**config.mk**
```make
export PLATFORM = ihp-sg13g2
export DESIGN_NAME = control_escalado_secuencial
export DESIGN_NICKNAME = d
export VERILOG_FILES = /design/src/rtl/control_escalado_secuencial.sv
export SDC_FILE = /design/constraint.sdc
export NUM_CORES = 1
export LEC_CHECK = 0
export BUFFER_PORTS_ARGS = -buffer_cell sg13g2_buf_2
export CAP_MARGIN = 15
export CORE_ASPECT_RATIO = 0.5
export CORE_UTILIZATION = 55
export DETAILED_ROUTE_END_ITERATION = 12
export PLACE_DENSITY = 0.74
export SYNTH_ARGS = -nofsm -noshare
export SYNTH_HDL_FRONTEND = slang
export SYNTH_SLANG_ARGS = --single-unit
```
**constraint.sdc**
```tcl
create_clock -name clk -period 4.6 [get_ports clk]
set_clock_uncertainty 0.2 [all_clocks]
set_input_delay 0.23 -clock clk [delete_from_list [all_inputs] [get_ports clk]]
set_output_delay 0.23 -clock clk [all_outputs]
set_load 0.01 [all_outputs]
```
**src/rtl/control_escalado_secuencial.sv**
```systemverilog
// control_escalado_secuencial: raster-order bilinear downscale scheduler (4 reads, fire, write per pixel).
// Optional CONTADOR_CICLOS_EN adds o_ciclos_total, a busy-cycle counter frozen at o_hecho.
module control_escalado_secuencial #(
  parameter int DIM_W  = 10,
  parameter int ADDR_W = 20
) (
  input  logic              clk,
  input  logic              rst_n,
  input  logic              i_inicio,
  input  logic [DIM_W-1:0]  i_ancho_in,
  input  logic [DIM_W-1:0]  i_alto_in,
  input  logic [DIM_W-1:0]  i_ancho_out,
  input  logic [DIM_W-1:0]  i_alto_out,
  input  logic [15:0]       i_paso,
  output logic              o_mem_rd,
  output logic [ADDR_W-1:0] o_mem_dir,
  input  logic [7:0]        i_mem_dato,
  output logic              o_iniciar,
  output logic [7:0]        o_p00,
  output logic [7:0]        o_p10,
  output logic [7:0]        o_p01,
  output logic [7:0]        o_p11,
  output logic [15:0]       o_fx,
  output logic [15:0]       o_fy,
  input  logic [7:0]        i_pixel_in,
  output logic              o_wr_en,
  output logic [ADDR_W-1:0] o_wr_dir,
  output logic [7:0]        o_wr_dato,
  output logic              o_ocupado,
`ifdef CONTADOR_CICLOS_EN
  output logic [31:0]       o_ciclos_total,
`endif
  output logic              o_hecho
);
  typedef enum logic [3:0] {
    REPOSO, CALC, LEE00, CAP00, LEE10, CAP10, LEE01, CAP01, LEE11, CAP11,
    DISPARO, ESPERA, ESCRIBE, FIN
  } estado_t;
  estado_t r_estado, w_sig;
  logic [DIM_W-1:0] r_ancho_in, r_alto_in, r_ancho_out, r_alto_out;
  logic [15:0] r_paso;
  logic [DIM_W-1:0] r_ox, r_oy, r_xi, r_x1, r_yi, r_y1;
  logic [DIM_W+7:0] r_xs, r_ys;
  logic [7:0] r_p00, r_p10, r_p01, r_p11, r_fx, r_fy;
  logic [DIM_W-1:0] w_xmax, w_ymax, w_xe, w_ye, w_xi, w_yi, w_x1, w_y1, w_sx, w_sy;
  logic w_acepta, w_fin_fila, w_ultimo;
  assign w_acepta   = (r_estado == REPOSO) && i_inicio;
  assign w_fin_fila = r_ox == r_ancho_out - DIM_W'(1);
  assign w_ultimo   = w_fin_fila && (r_oy == r_alto_out - DIM_W'(1));
  // Integer source coordinate and its +1 neighbour, both clamped inside the image
  assign w_xmax = r_ancho_in - DIM_W'(1);
  assign w_ymax = r_alto_in - DIM_W'(1);
  assign w_xe   = r_xs[DIM_W+7:8];
  assign w_ye   = r_ys[DIM_W+7:8];
  assign w_xi   = (w_xe > w_xmax) ? w_xmax : w_xe;
  assign w_yi   = (w_ye > w_ymax) ? w_ymax : w_ye;
  assign w_x1   = (w_xi >= w_xmax) ? w_xmax : w_xi + DIM_W'(1);
  assign w_y1   = (w_yi >= w_ymax) ? w_ymax : w_yi + DIM_W'(1);
  always_comb begin
    w_sig = r_estado;
    case (r_estado)
      REPOSO:  w_sig = !i_inicio ? REPOSO :
                       (i_ancho_out == '0 || i_alto_out == '0) ? FIN : CALC;
      ESCRIBE: w_sig = w_ultimo ? FIN : CALC;
      FIN:     w_sig = REPOSO;
      default: w_sig = estado_t'(r_estado + 4'd1);
    endcase
  end
  assign o_mem_rd  = r_estado inside {LEE00, LEE10, LEE01, LEE11};
  assign o_iniciar = r_estado == DISPARO;
  assign o_wr_en   = r_estado == ESCRIBE;
  assign o_hecho   = r_estado == FIN;
  assign o_ocupado = !(r_estado inside {REPOSO, FIN});
  assign w_sx      = (r_estado inside {LEE10, LEE11}) ? r_x1 : r_xi;
  assign w_sy      = (r_estado inside {LEE01, LEE11}) ? r_y1 : r_yi;
  assign o_mem_dir = o_mem_rd ? ADDR_W'(w_sy) * ADDR_W'(r_ancho_in) + ADDR_W'(w_sx) : '0;
  assign o_wr_dir  = o_wr_en ? ADDR_W'(r_oy) * ADDR_W'(r_ancho_out) + ADDR_W'(r_ox) : '0;
  assign o_wr_dato = o_wr_en ? i_pixel_in : '0;
  assign o_p00 = r_p00;
  assign o_p10 = r_p10;
  assign o_p01 = r_p01;
  assign o_p11 = r_p11;
  assign o_fx  = {8'h00, r_fx};
  assign o_fy  = {8'h00, r_fy};
  always_ff @(posedge clk or negedge rst_n) begin
    if (!rst_n) begin
      r_estado    <= REPOSO;
      r_ancho_in  <= '0;
      r_alto_in   <= '0;
      r_ancho_out <= '0;
      r_alto_out  <= '0;
      r_paso      <= '0;
      r_ox        <= '0;
      r_oy        <= '0;
      r_xs        <= '0;
      r_ys        <= '0;
      r_xi        <= '0;
      r_x1        <= '0;
      r_yi        <= '0;
      r_y1        <= '0;
      r_fx        <= '0;
      r_fy        <= '0;
      r_p00       <= '0;
      r_p10       <= '0;
      r_p01       <= '0;
      r_p11       <= '0;
    end else begin
      r_estado <= w_sig;
      if (w_acepta) begin
        r_ancho_in  <= i_ancho_in;
        r_alto_in   <= i_alto_in;
        r_ancho_out <= i_ancho_out;
        r_alto_out  <= i_alto_out;
        r_paso      <= i_paso;
        r_ox        <= '0;
        r_oy        <= '0;
        r_xs        <= '0;
        r_ys        <= '0;
      end
      if (r_estado == CALC) begin
        r_xi <= w_xi;
        r_x1 <= w_x1;
        r_yi <= w_yi;
        r_y1 <= w_y1;
        r_fx <= r_xs[7:0];
        r_fy <= r_ys[7:0];
      end
      if (r_estado == CAP00) r_p00 <= i_mem_dato;
      if (r_estado == CAP10) r_p10 <= i_mem_dato;
      if (r_estado == CAP01) r_p01 <= i_mem_dato;
      if (r_estado == CAP11) r_p11 <= i_mem_dato;
      if (r_estado == ESCRIBE) begin
        r_ox <= w_fin_fila ? '0 : r_ox + DIM_W'(1);
        r_xs <= w_fin_fila ? '0 : r_xs + (DIM_W+8)'(r_paso);
        if (w_fin_fila) begin
          r_oy <= r_oy + DIM_W'(1);
          r_ys <= r_ys + (DIM_W+8)'(r_paso);
        end
      end
    end
  end
`ifdef CONTADOR_CICLOS_EN
  logic [31:0] r_ciclos;
  always_ff @(posedge clk or negedge rst_n) begin
    if (!rst_n) r_ciclos <= '0;
    else if (w_acepta) r_ciclos <= '0;
    else if (o_ocupado) r_ciclos <= r_ciclos + 32'd1;
  end
  assign o_ciclos_total = r_ciclos;
`endif
endmodule

```
-- Word level (Yosys, flattened, before mapping)
Cells that the tools add are included.
- reduce and logical (&&, ||, !) cells: 12
- div/mod/pow operators: 0
- bitwise logic cells: 0
- shift operators: 0
- mux-type cells: 25
- magnitude comparators: 4
- equality and inequality tests: 14
- $mul: 2
- add/sub/neg operators: 13
- operators by type and width (cell ; number):
    10-bit two-way mux ; 12
    18-bit two-way mux ; 6
    10-bit by 1-bit adder with 10-bit output, second input constant ; 4
    20-bit by 10-bit adder with 20-bit output ; 2
    10-bit by 10-bit multiplier with 20-bit output ; 2
    20-bit two-way mux ; 2
    10-bit by 1-bit subtractor with 10-bit output, second input constant ; 4
    18-bit by 16-bit adder with 18-bit output ; 2
    10-bit equality test ; 2
    4-bit equality test, second input constant ; 5
    10-bit greater-or-equal comparator ; 2
    10-bit greater-than comparator ; 2
    10-bit zero test ; 2
    4-bit by 3-bit equality test with 1-bit output, second input constant ; 4
    4-bit two-way mux ; 3
    4-bit one-hot mux with 3 select lines ; 1
    4-bit by 2-bit equality test with 1-bit output, second input constant ; 2
    8-bit two-way mux ; 1
    2-bit nonzero test ; 4
    4-bit by 1-bit adder with 4-bit output, second input constant ; 1
    4-bit by 1-bit equality test with 1-bit output, second input constant ; 1
    4-bit zero test ; 1
    4-bit nonzero test ; 1
    1-bit logical AND ; 2
    2 further kinds ; 2
- input bits: 75
- bits in registers: 204
- output and inout bits: 117
- bits in read-only memories: 0
- RAM bits: 0
- bits in latches: 0
- word-level logic and storage cells: 90
- memories: 0

-- Longest topological paths before layout
Gate-level depths: netlist of run 1.
- word-level depth: 6
- gate-level depth with buffers: 30
- depth with buffers taken out: 21

-- Least setup slack after synthesis of run 1
No wires, ideal clock.
- kind: reg2out
- start: register r_estado[2]
- end: output o_mem_dir[18]
- setup slack: 915 ps
- data arrival time: 3255 ps
- required time: 4170 ps
- stages on the path, launching flop included: 29
- buffers on the path: 8
- cells stage by stage: dfrbpq_1 -> buf_16 -> nor2b_2 -> buf_8 -> a22oi_1 -> buf_8 -> buf_16 -> mux2_2 -> buf_8 -> buf_16 -> nand4_1 -> o21ai_1 -> xnor2_1 -> xnor2_1 -> xnor2_1 -> or3_1 -> buf_8 -> and3_2 -> o21ai_1 -> a21o_1 -> buf_8 -> a221oi_1 -> o21ai_1 -> a21oi_2 -> nand2b_2 -> o21ai_1 -> a22oi_1 -> xor2_1 -> nor2_2
- cells in the longest elaborated chain, start to end: 6
- elaborated cells on any way between the ends: 12
- classes of those cells: add/sub: 1; mul: 1; eq/ne: 4; mux: 3; reduce/logical: 3
- RTL lines (item ; line ; source):
    start: declaration ; 39 ; estado_t r_estado, w_sig;
    start signal: assignment ; 108 ; r_estado <= w_sig;
    4-bit by 3-bit equality test with 1-bit output / 4-bit equality test (equally long branches) ; 69, 75, 74 ;
    2-bit nonzero test ; 75 ; assign w_sy = (r_estado inside {LEE01, LEE11}) ? r_y1 : r_yi;
    10-bit two-way mux ; 75 ;
    10-bit by 10-bit multiplier with 20-bit output ; 76 ; assign o_mem_dir = o_mem_rd ? ADDR_W'(w_sy) * ADDR_W'(r_ancho_in) + ADDR_W'(w_sx) : '0;
    20-bit by 10-bit adder with 20-bit output ; 76 ;
    20-bit two-way mux (*) ; 76 ;
    end: declaration ; 16 ; output logic [ADDR_W-1:0] o_mem_dir,
Every way passes the cells marked *; elsewhere a longest branch is shown, timed or not.

-- Worst setup path after layout of run 1
Ends and elaborated chain as after synthesis.

==> summary.txt, run 1 <==
Ports: 192
Largest net degree at the start of global routing: 9
Outcome: finished clean
Initial DRC count: 1288
Antenna diodes: 0
Worst slack, placed: 0.143 ns
Clock buffer depth: 3
TAP cells: 0
Die area: 92000 sq um
Synth cell types: 40
Commonest cells after routing, fill and taps aside: nand2_1 (454), o21ai_1 (347), xnor2_1 (305)
CP Launch Type: flip-flop
Final core utilization: 60.9%
Cells after Synth: 3056
Design area: 42500 sq um
Die W: 412 microns
CTS Root Cell: buf_16
GRT overflow: 0
DRC viols: 0
Fmax: 229 MHz
Register area share after synthesis: 25.6%
Final Hold Fails: 0
Final Non-Filler Cells: 3317
Crit share post-route: 95.0%
Placed cell count: 3138
Worst Tran Pin Value: 0.482 ns
# rows: 49
Port bufs: 175
Die boundary height: 223 microns
Worst-path clk slew: 0.02 ns
Final setup vio count: 0
Seq cells post-synth: 204
WL final: 79.3 mm
Crit path time final: 4.37 ns
DP HPWL: 61.9 mm
Crit Path Category: reg -> out
Worst vdd ir: 7.53 mV
Vias per cell: 6.28
Power Density: 329 nW/um^2
Crit path arrival time: 3.94 ns
Placed cell areas: 39200 sq um
Vias in the first global route: 19805
Worst min path class: in -> reg
Number of max-fanout violations in the final report: 0
Initial Util: 56.0%
Total Power: 14.0 mW
Gr usage total: 10.6%
Clock sinks: 204
Hold Startpoint: i_paso[11]
Critical Path Source: r_estado[2]$_DFF_PN0_
DRT Pass-1 Iters: 5
Relative slew slack: 80.8%
Req. time, crit path: 4.17 ns
Fill count: 3775
Area grow syn2layout: 8.75%
Core ar.: 69700 sq um
FF-to-FF Start: r_alto_in[0]$_DFFE_PN0P_
Synth area leaders: dfrbpq_1 (26%), xnor2_1 (11%), nand2_1 (8.4%)
Total CTS buffers: 31
Setup crit end kind: output pin
Worst-Skew Late Latency: 0.25 ns
Maximum capacitance violations: 0
Synth Area per Inst: 12.8 sq um
Leakage: 1940 nW
Clock H-tree levels: 2
Total via count in the routed design: 20827
Mapped cell area: 39000 sq um
Commonest non-fill, non-tap cell in the layout: nand2_1
GP Congestion: 0.471
First-pass GRT wire length: 124 mm
Share of post-route cells with drive strength above 1: 8.53%
Wire per inst: 23.9 microns
Yosys warnings: 1
Setup ws final: 0.231 ns
Antenna violations before repair: 0
Cell taking the most area after synthesis: dfrbpq_1
Post-synth top area share: 25.6%
Final ANT Viol Nets: 0
Max Slew Vio Count: 0
Worst Path Max Fanout: 7
TritonCTS clock tree: built
Post-layout net count: 3391
-- cell type report --
class	count	area (sq um)	share of cell area (%)
Tie cell	16	116	0.273
Clock buffer	33	1500	3.53
Clock inverter	1	10.9	0.0256
Inverter	93	506	1.19
Sequential cell	204	10000	23.5
Multi-Input combinational cell	2418	25300	59.7
Timing Repair Buffer	552	5000	11.8
-- critical path, stage by stage, from the launching register on --
cell and delay (ns):
dfrbpq_1 0.22, nor2b_2 0.18, a22oi_1 0.12, buf_8 0.11, buf_2 0.11, mux2_2 0.18
buf_1 0.15, buf_2 0.14, a22oi_1 0.08, o21ai_1 0.17, xnor2_1 0.14, xnor2_1 0.14
or3_1 0.11, and2_1 0.09, xnor2_1 0.13, xnor2_1 0.23, buf_1 0.13, xor2_1 0.08
nand3_1 0.12, nand3_1 0.10, a221oi_1 0.25, nor3_2 0.11, o21ai_1 0.12, o21ai_1 0.09
a22oi_1 0.11, xor2_1 0.14, nor2_2 0.04, buf_2 0.09
-- synth_stat cells --
library cell / n
inv_1: 93
or3_1: 24
mux2_2: 2
a21oi_2: 7
a221oi_1: 22
nand4_1: 40
nor4_2: 4
and3_2: 1
a21o_1: 61
and4_1: 5
and2_1: 73
nor2b_2: 3
nor2_2: 3
buf_1: 254
tielo: 1
buf_16: 5
mux2_1: 149
nand2_1: 454
a21oi_1: 186
nand2b_1: 50
nor3_1: 57
xnor2_1: 305
xor2_1: 122
buf_8: 23
nor2_1: 232
nand2_2: 4
and3_1: 21
o21ai_1: 347
dfrbpq_1: 204
buf_2: 41
nor3_2: 2
nor2b_1: 44
nand2b_2: 1
a22oi_1: 56
nor4_1: 11
or4_1: 3
or2_1: 50
nand3b_1: 10
buf_4: 17
nand3_1: 69
-- cell families (layout without fill, tap and decap cells) --
kind of cell / after synthesis / count (layout) / synth area share, %
xor gates and xnor gates: 427 / 427 / 15.9
other: 1 / 16 / 0.0186
AOI/OAI and AO/OA: 679 / 679 / 17.0
DFF: 204 / 204 / 25.6
and+or+nand+nor: 1161 / 1161 / 24.9
muxes: 151 / 151 / 7.03
buffers and inverters: 433 / 679 / 9.57
-- worst paths after layout --
path | to | slack (ns) | depth (start not counted)
max in group asynchronous | r_ancho_in[1]$_DFFE_PN0P_ | 3.01 | 6
min | r_paso[11]$_DFFE_PN0P_ | 0.02 | 2
max reg2reg | r_y1[8]$_DFFE_PN0P_ | 0.83 | 20
min reg2reg | r_x1[4]$_DFFE_PN0P_ | 0.08 | 2
min in group asynchronous | r_xs[6]$_DFFE_PN0P_ | 0.03 | 1
max | o_mem_dir[18] | 0.23 | 27
-- per-stage QoR --
| stage | hold WS (ns) | TNS, ns |
|---|---|---|
| 5_1_grt | 0.000165 | -0.268 |
| 3_5_place_dp | 0.0757 | 0 |
| 4_1_cts | 0.00199 | 0 |
| 3_3_place_gp | 0.0721 | 0 |
| 2_1_floorplan | 0.0621 | 0 |
| 6_report | 0.0200 | 0 |
-- metal layers --
layer	track usage, %	routed length (microns)	vias to the layer above
Metal1	-	-	10761
Metal4	0.296	3750	3
Metal5	0	9	-
Metal2	27.8	43500	9436
Metal3	15.6	32000	627
-- flip-flops by register name, indices dropped and copies added (netlist names) --
| signal | flops |
|---|---|
| r_fx | 8 |
| o_p01 | 8 |
| o_p11 | 8 |
| r_alto_in | 10 |
| r_ancho_out | 10 |
| o_p00 | 8 |
| r_ancho_in | 10 |
| o_p10 | 8 |
| r_fy | 8 |
| r_paso | 16 |
| r_estado | 4 |
| r_ys | 18 |
| r_yi | 10 |
| r_xs | 18 |
| r_x1 | 10 |
| r_alto_out | 10 |
| r_ox | 10 |
| r_y1 | 10 |
| r_xi | 10 |
| r_oy | 10 |
-- power breakdown --
part	total, mW	internal (mW)	switching [mW]
sequential	4.02	3.46	0.563
combinational	8.38	3.63	4.74
clock	1.58	1.04	0.538
total	14.0	8.14	5.84
-- repair_timing --
action                     4_1_cts  5_1_grt
setup endpoints to repair        4       12
pin swaps                        1       57
resized for setup                0       30
hold buffers                    64        0
setup buffers                    2       79
hold endpoints to repair        88        0
Note: power is estimated with default switching activity, not from simulation.
==> run 2, diff against run 1 <==
CELL_PAD_IN_SITES_DETAIL_PLACEMENT = 1   (was not set)
CELL_PAD_IN_SITES_GLOBAL_PLACEMENT = 2   (was not set)
CORE_UTILIZATION = 39   (was 55)
PLACE_DENSITY = 0.83   (was 0.74)
==> summary.txt, run 2 (synthesis results as in run 1) <==
Final hold slack: 0.0323 ns (+0.0123 ns)
Worst-Skew Late Latency: 0.25 ns (about the same)
CP bufs+invs: 29 (+23)
CTS Root Cell: buf_16
GP Congestion: 0.458 (-2.8%)
Commonest non-fill, non-tap cell in the layout: nand2_1
Leakage: 3330 nW (+72%)
Final core utilization: 43.9% (-17 points)
Crit Path Category: reg -> out
Fill count: 7217 (+91%)
Crit share post-route: 96.2% (+1.3 points)
Worst Path Max Fanout: 8 (+1)
Worst-path clk slew: 0.03 ns (about the same)
Clock buffer depth: 3 (unchanged)
Max Used Layer: Metal5
Worst reg-to-reg setup slack: 0.83 ns (about the same)
Design area: 43000 sq um (+1.3%)
TAP cells: 0 (unchanged)
Share of post-route cells with drive strength above 1: 9.30% (+0.77 points)
DP HPWL: 70.9 mm (+15%)
DRC viols: 0 (unchanged)
Final ANT Viol Nets: 0 (unchanged)
Worst Tran Pin Value: 0.521 ns (+0.0393 ns)
Critical path's most frequent cell: buf_1
Clock H-tree levels: 2 (unchanged)
Largest net degree at the start of global routing: 9 (unchanged)
Total CTS buffers: 31 (unchanged)
Antenna diodes: 0 (unchanged)
# rows: 58 (+18%)
Worst min path class: in -> async
GRT overflow: 0 (unchanged)
CP top delay family: buffers and inverters
Wire per inst: 26.9 microns (+13%)
Die W: 482 microns (+17%)
Worst vdd ir: 10.0 mV (+33%)
First-pass GRT wire length: 140 mm (+13%)
DRT Pass-1 Iters: 5 (unchanged)
Vias in the first global route: 21224 (+7.2%)
Clock sinks: 204 (unchanged)
Placed cell areas: 39200 sq um (about the same)
Port bufs: 175 (unchanged)
Number of max-fanout violations in the final report: 0 (unchanged)
Relative slew slack: 79.2% (-1.6 points)
Setup crit end kind: output pin
Metal3 routed WL: 37.1 mm (+16%)
Initial Util: 39.8% (-16 points)
Power Density: 333 nW/um^2 (+1.1%)
Area grow syn2layout: 10.2%
Commonest cells after routing, fill and taps aside: nand2_1 (450), o21ai_1 (347), buf_1 (312)
Req. time, crit path: 4.17 ns (about the same)
Max Slew Vio Count: 0 (unchanged)
Fmax: 226 MHz (-1.3%)
Vias per cell: 6.17 (-1.7%)
Die boundary height: 259 microns (+16%)
Post-layout net count: 3440 (+1.4%)
WL final: 90.7 mm (+14%)
Core ar.: 98000 sq um (+41%)
Antenna violations before repair: 0 (unchanged)
Crit path arrival time: 4.00 ns (+0.06 ns)
Critical Path Max Stage Delay: 0.24 ns (about the same)
Crit path time final: 4.43 ns (+0.0587 ns)
Gr usage total: 9.00% (-1.6 points)
Die area: 125000 sq um (+36%)
Crit path max-delay cell type: dfrbpq_2
Ports: 192 (unchanged)
Final setup vio count: 0 (unchanged)
Routed wl Metal4: 1.42 mm (-62%)
Routed Metal2 length: 52.2 mm (+20%)
Total via count in the routed design: 20777 (-0.24%)
CP Launch Type: flip-flop
Maximum capacitance violations: 0 (unchanged)
Post-route setup TNS: 0 ns (unchanged)
Regs by FF count: r_xs x18, r_ys x18, r_paso x16
TritonCTS clock tree: built
Final Hold Fails: 0 (unchanged)
Outcome: finished clean
Initial DRC count: 892 (-31%)
## run 2: cell types whose count changed in the layout (fill, tap and decap cells not counted), sizes merged
cell,before,now
dlygate4sd3,64,65
buf,521,569
## run 2: area by class of cell
cell class	count	area, sq um	share of cell area (%)
multi-input cells	2418	25400	59.0
clock buffers	33	1500	3.48
inverters	93	508	1.18
clock inverters	1	10.9	0.0253
repair buffers	601	5490	12.8
tie cells	16	116	0.270
flip-flops and latches	204	10000	23.3
## run 2: worst register-to-register path: stages (launching register included)
cell	delay [ns]
dfrbpq_1	0.24
nor2_1	0.12
nand2_2	0.12
nor3_1	0.16
nor2b_1	0.22
nor2b_2	0.19
nor2b_1	0.23
nor2b_1	0.16
xnor2_1	0.18
xor2_1	0.16
nand4_1	0.20
nor4_2	0.22
a21oi_1	0.10
a21o_1	0.18
buf_1	0.15
buf_1	0.16
o21ai_1	0.17
nor2b_1	0.17
xnor2_1	0.12
o21ai_1	0.09
o21ai_1	0.10
## run 2: timing repair
item,in CTS,in global routing
resized for setup,1,71
setup buffers,12,120
hold buffers,64,1
hold endpoints to repair,87,1
setup endpoints to repair,8,14
pin swaps,6,62
## run 2: stage by stage
step	worst slack (ns)	power [mW]	instances
after global routing	-0.200	15.5	3366
after CTS	-0.0501	14.0	3245
after global placement	0.145	12.0	3135
final	0.173	14.3	3366
after floorplan	0.915	10.7	3071
after detailed placement	-0.0375	12.2	3135
## run 2: power breakdown
group / total, mW / internal [mW] / switching, mW
logic: 8.67 / 3.75 / 4.92
clock network: 1.61 / 1.05 / 0.558
registers: 4.04 / 3.46 / 0.576
## run 2: routing by layer
metal | global-route usage (%) | vias to the layer above
Metal1 | - | 10859
Metal2 | 23.7 | 9674
Metal3 | 13.5 | 242
Metal4 | 0 | 2
Metal5 | 0 | -
## run 2: path summary, 6_finish.rpt
kind                                           from                     to  cells after the start
max                               r_oy[2]$_DFF_PN0_            o_wr_dir[6]                     39
min                                           rst_n  r_paso[1]$_DFFE_PN0P_                      1
max reg2reg                r_alto_in[0]$_DFFE_PN0P_    r_y1[7]$_DFFE_PN0P_                     20
min reg2reg                     r_x1[1]$_DFFE_PN0P_    r_x1[1]$_DFFE_PN0P_                      2
max in group asynchronous                     rst_n    r_yi[1]$_DFFE_PN0P_                      7
min in group clk                r_x1[1]$_DFFE_PN0P_    r_x1[1]$_DFFE_PN0P_                      2
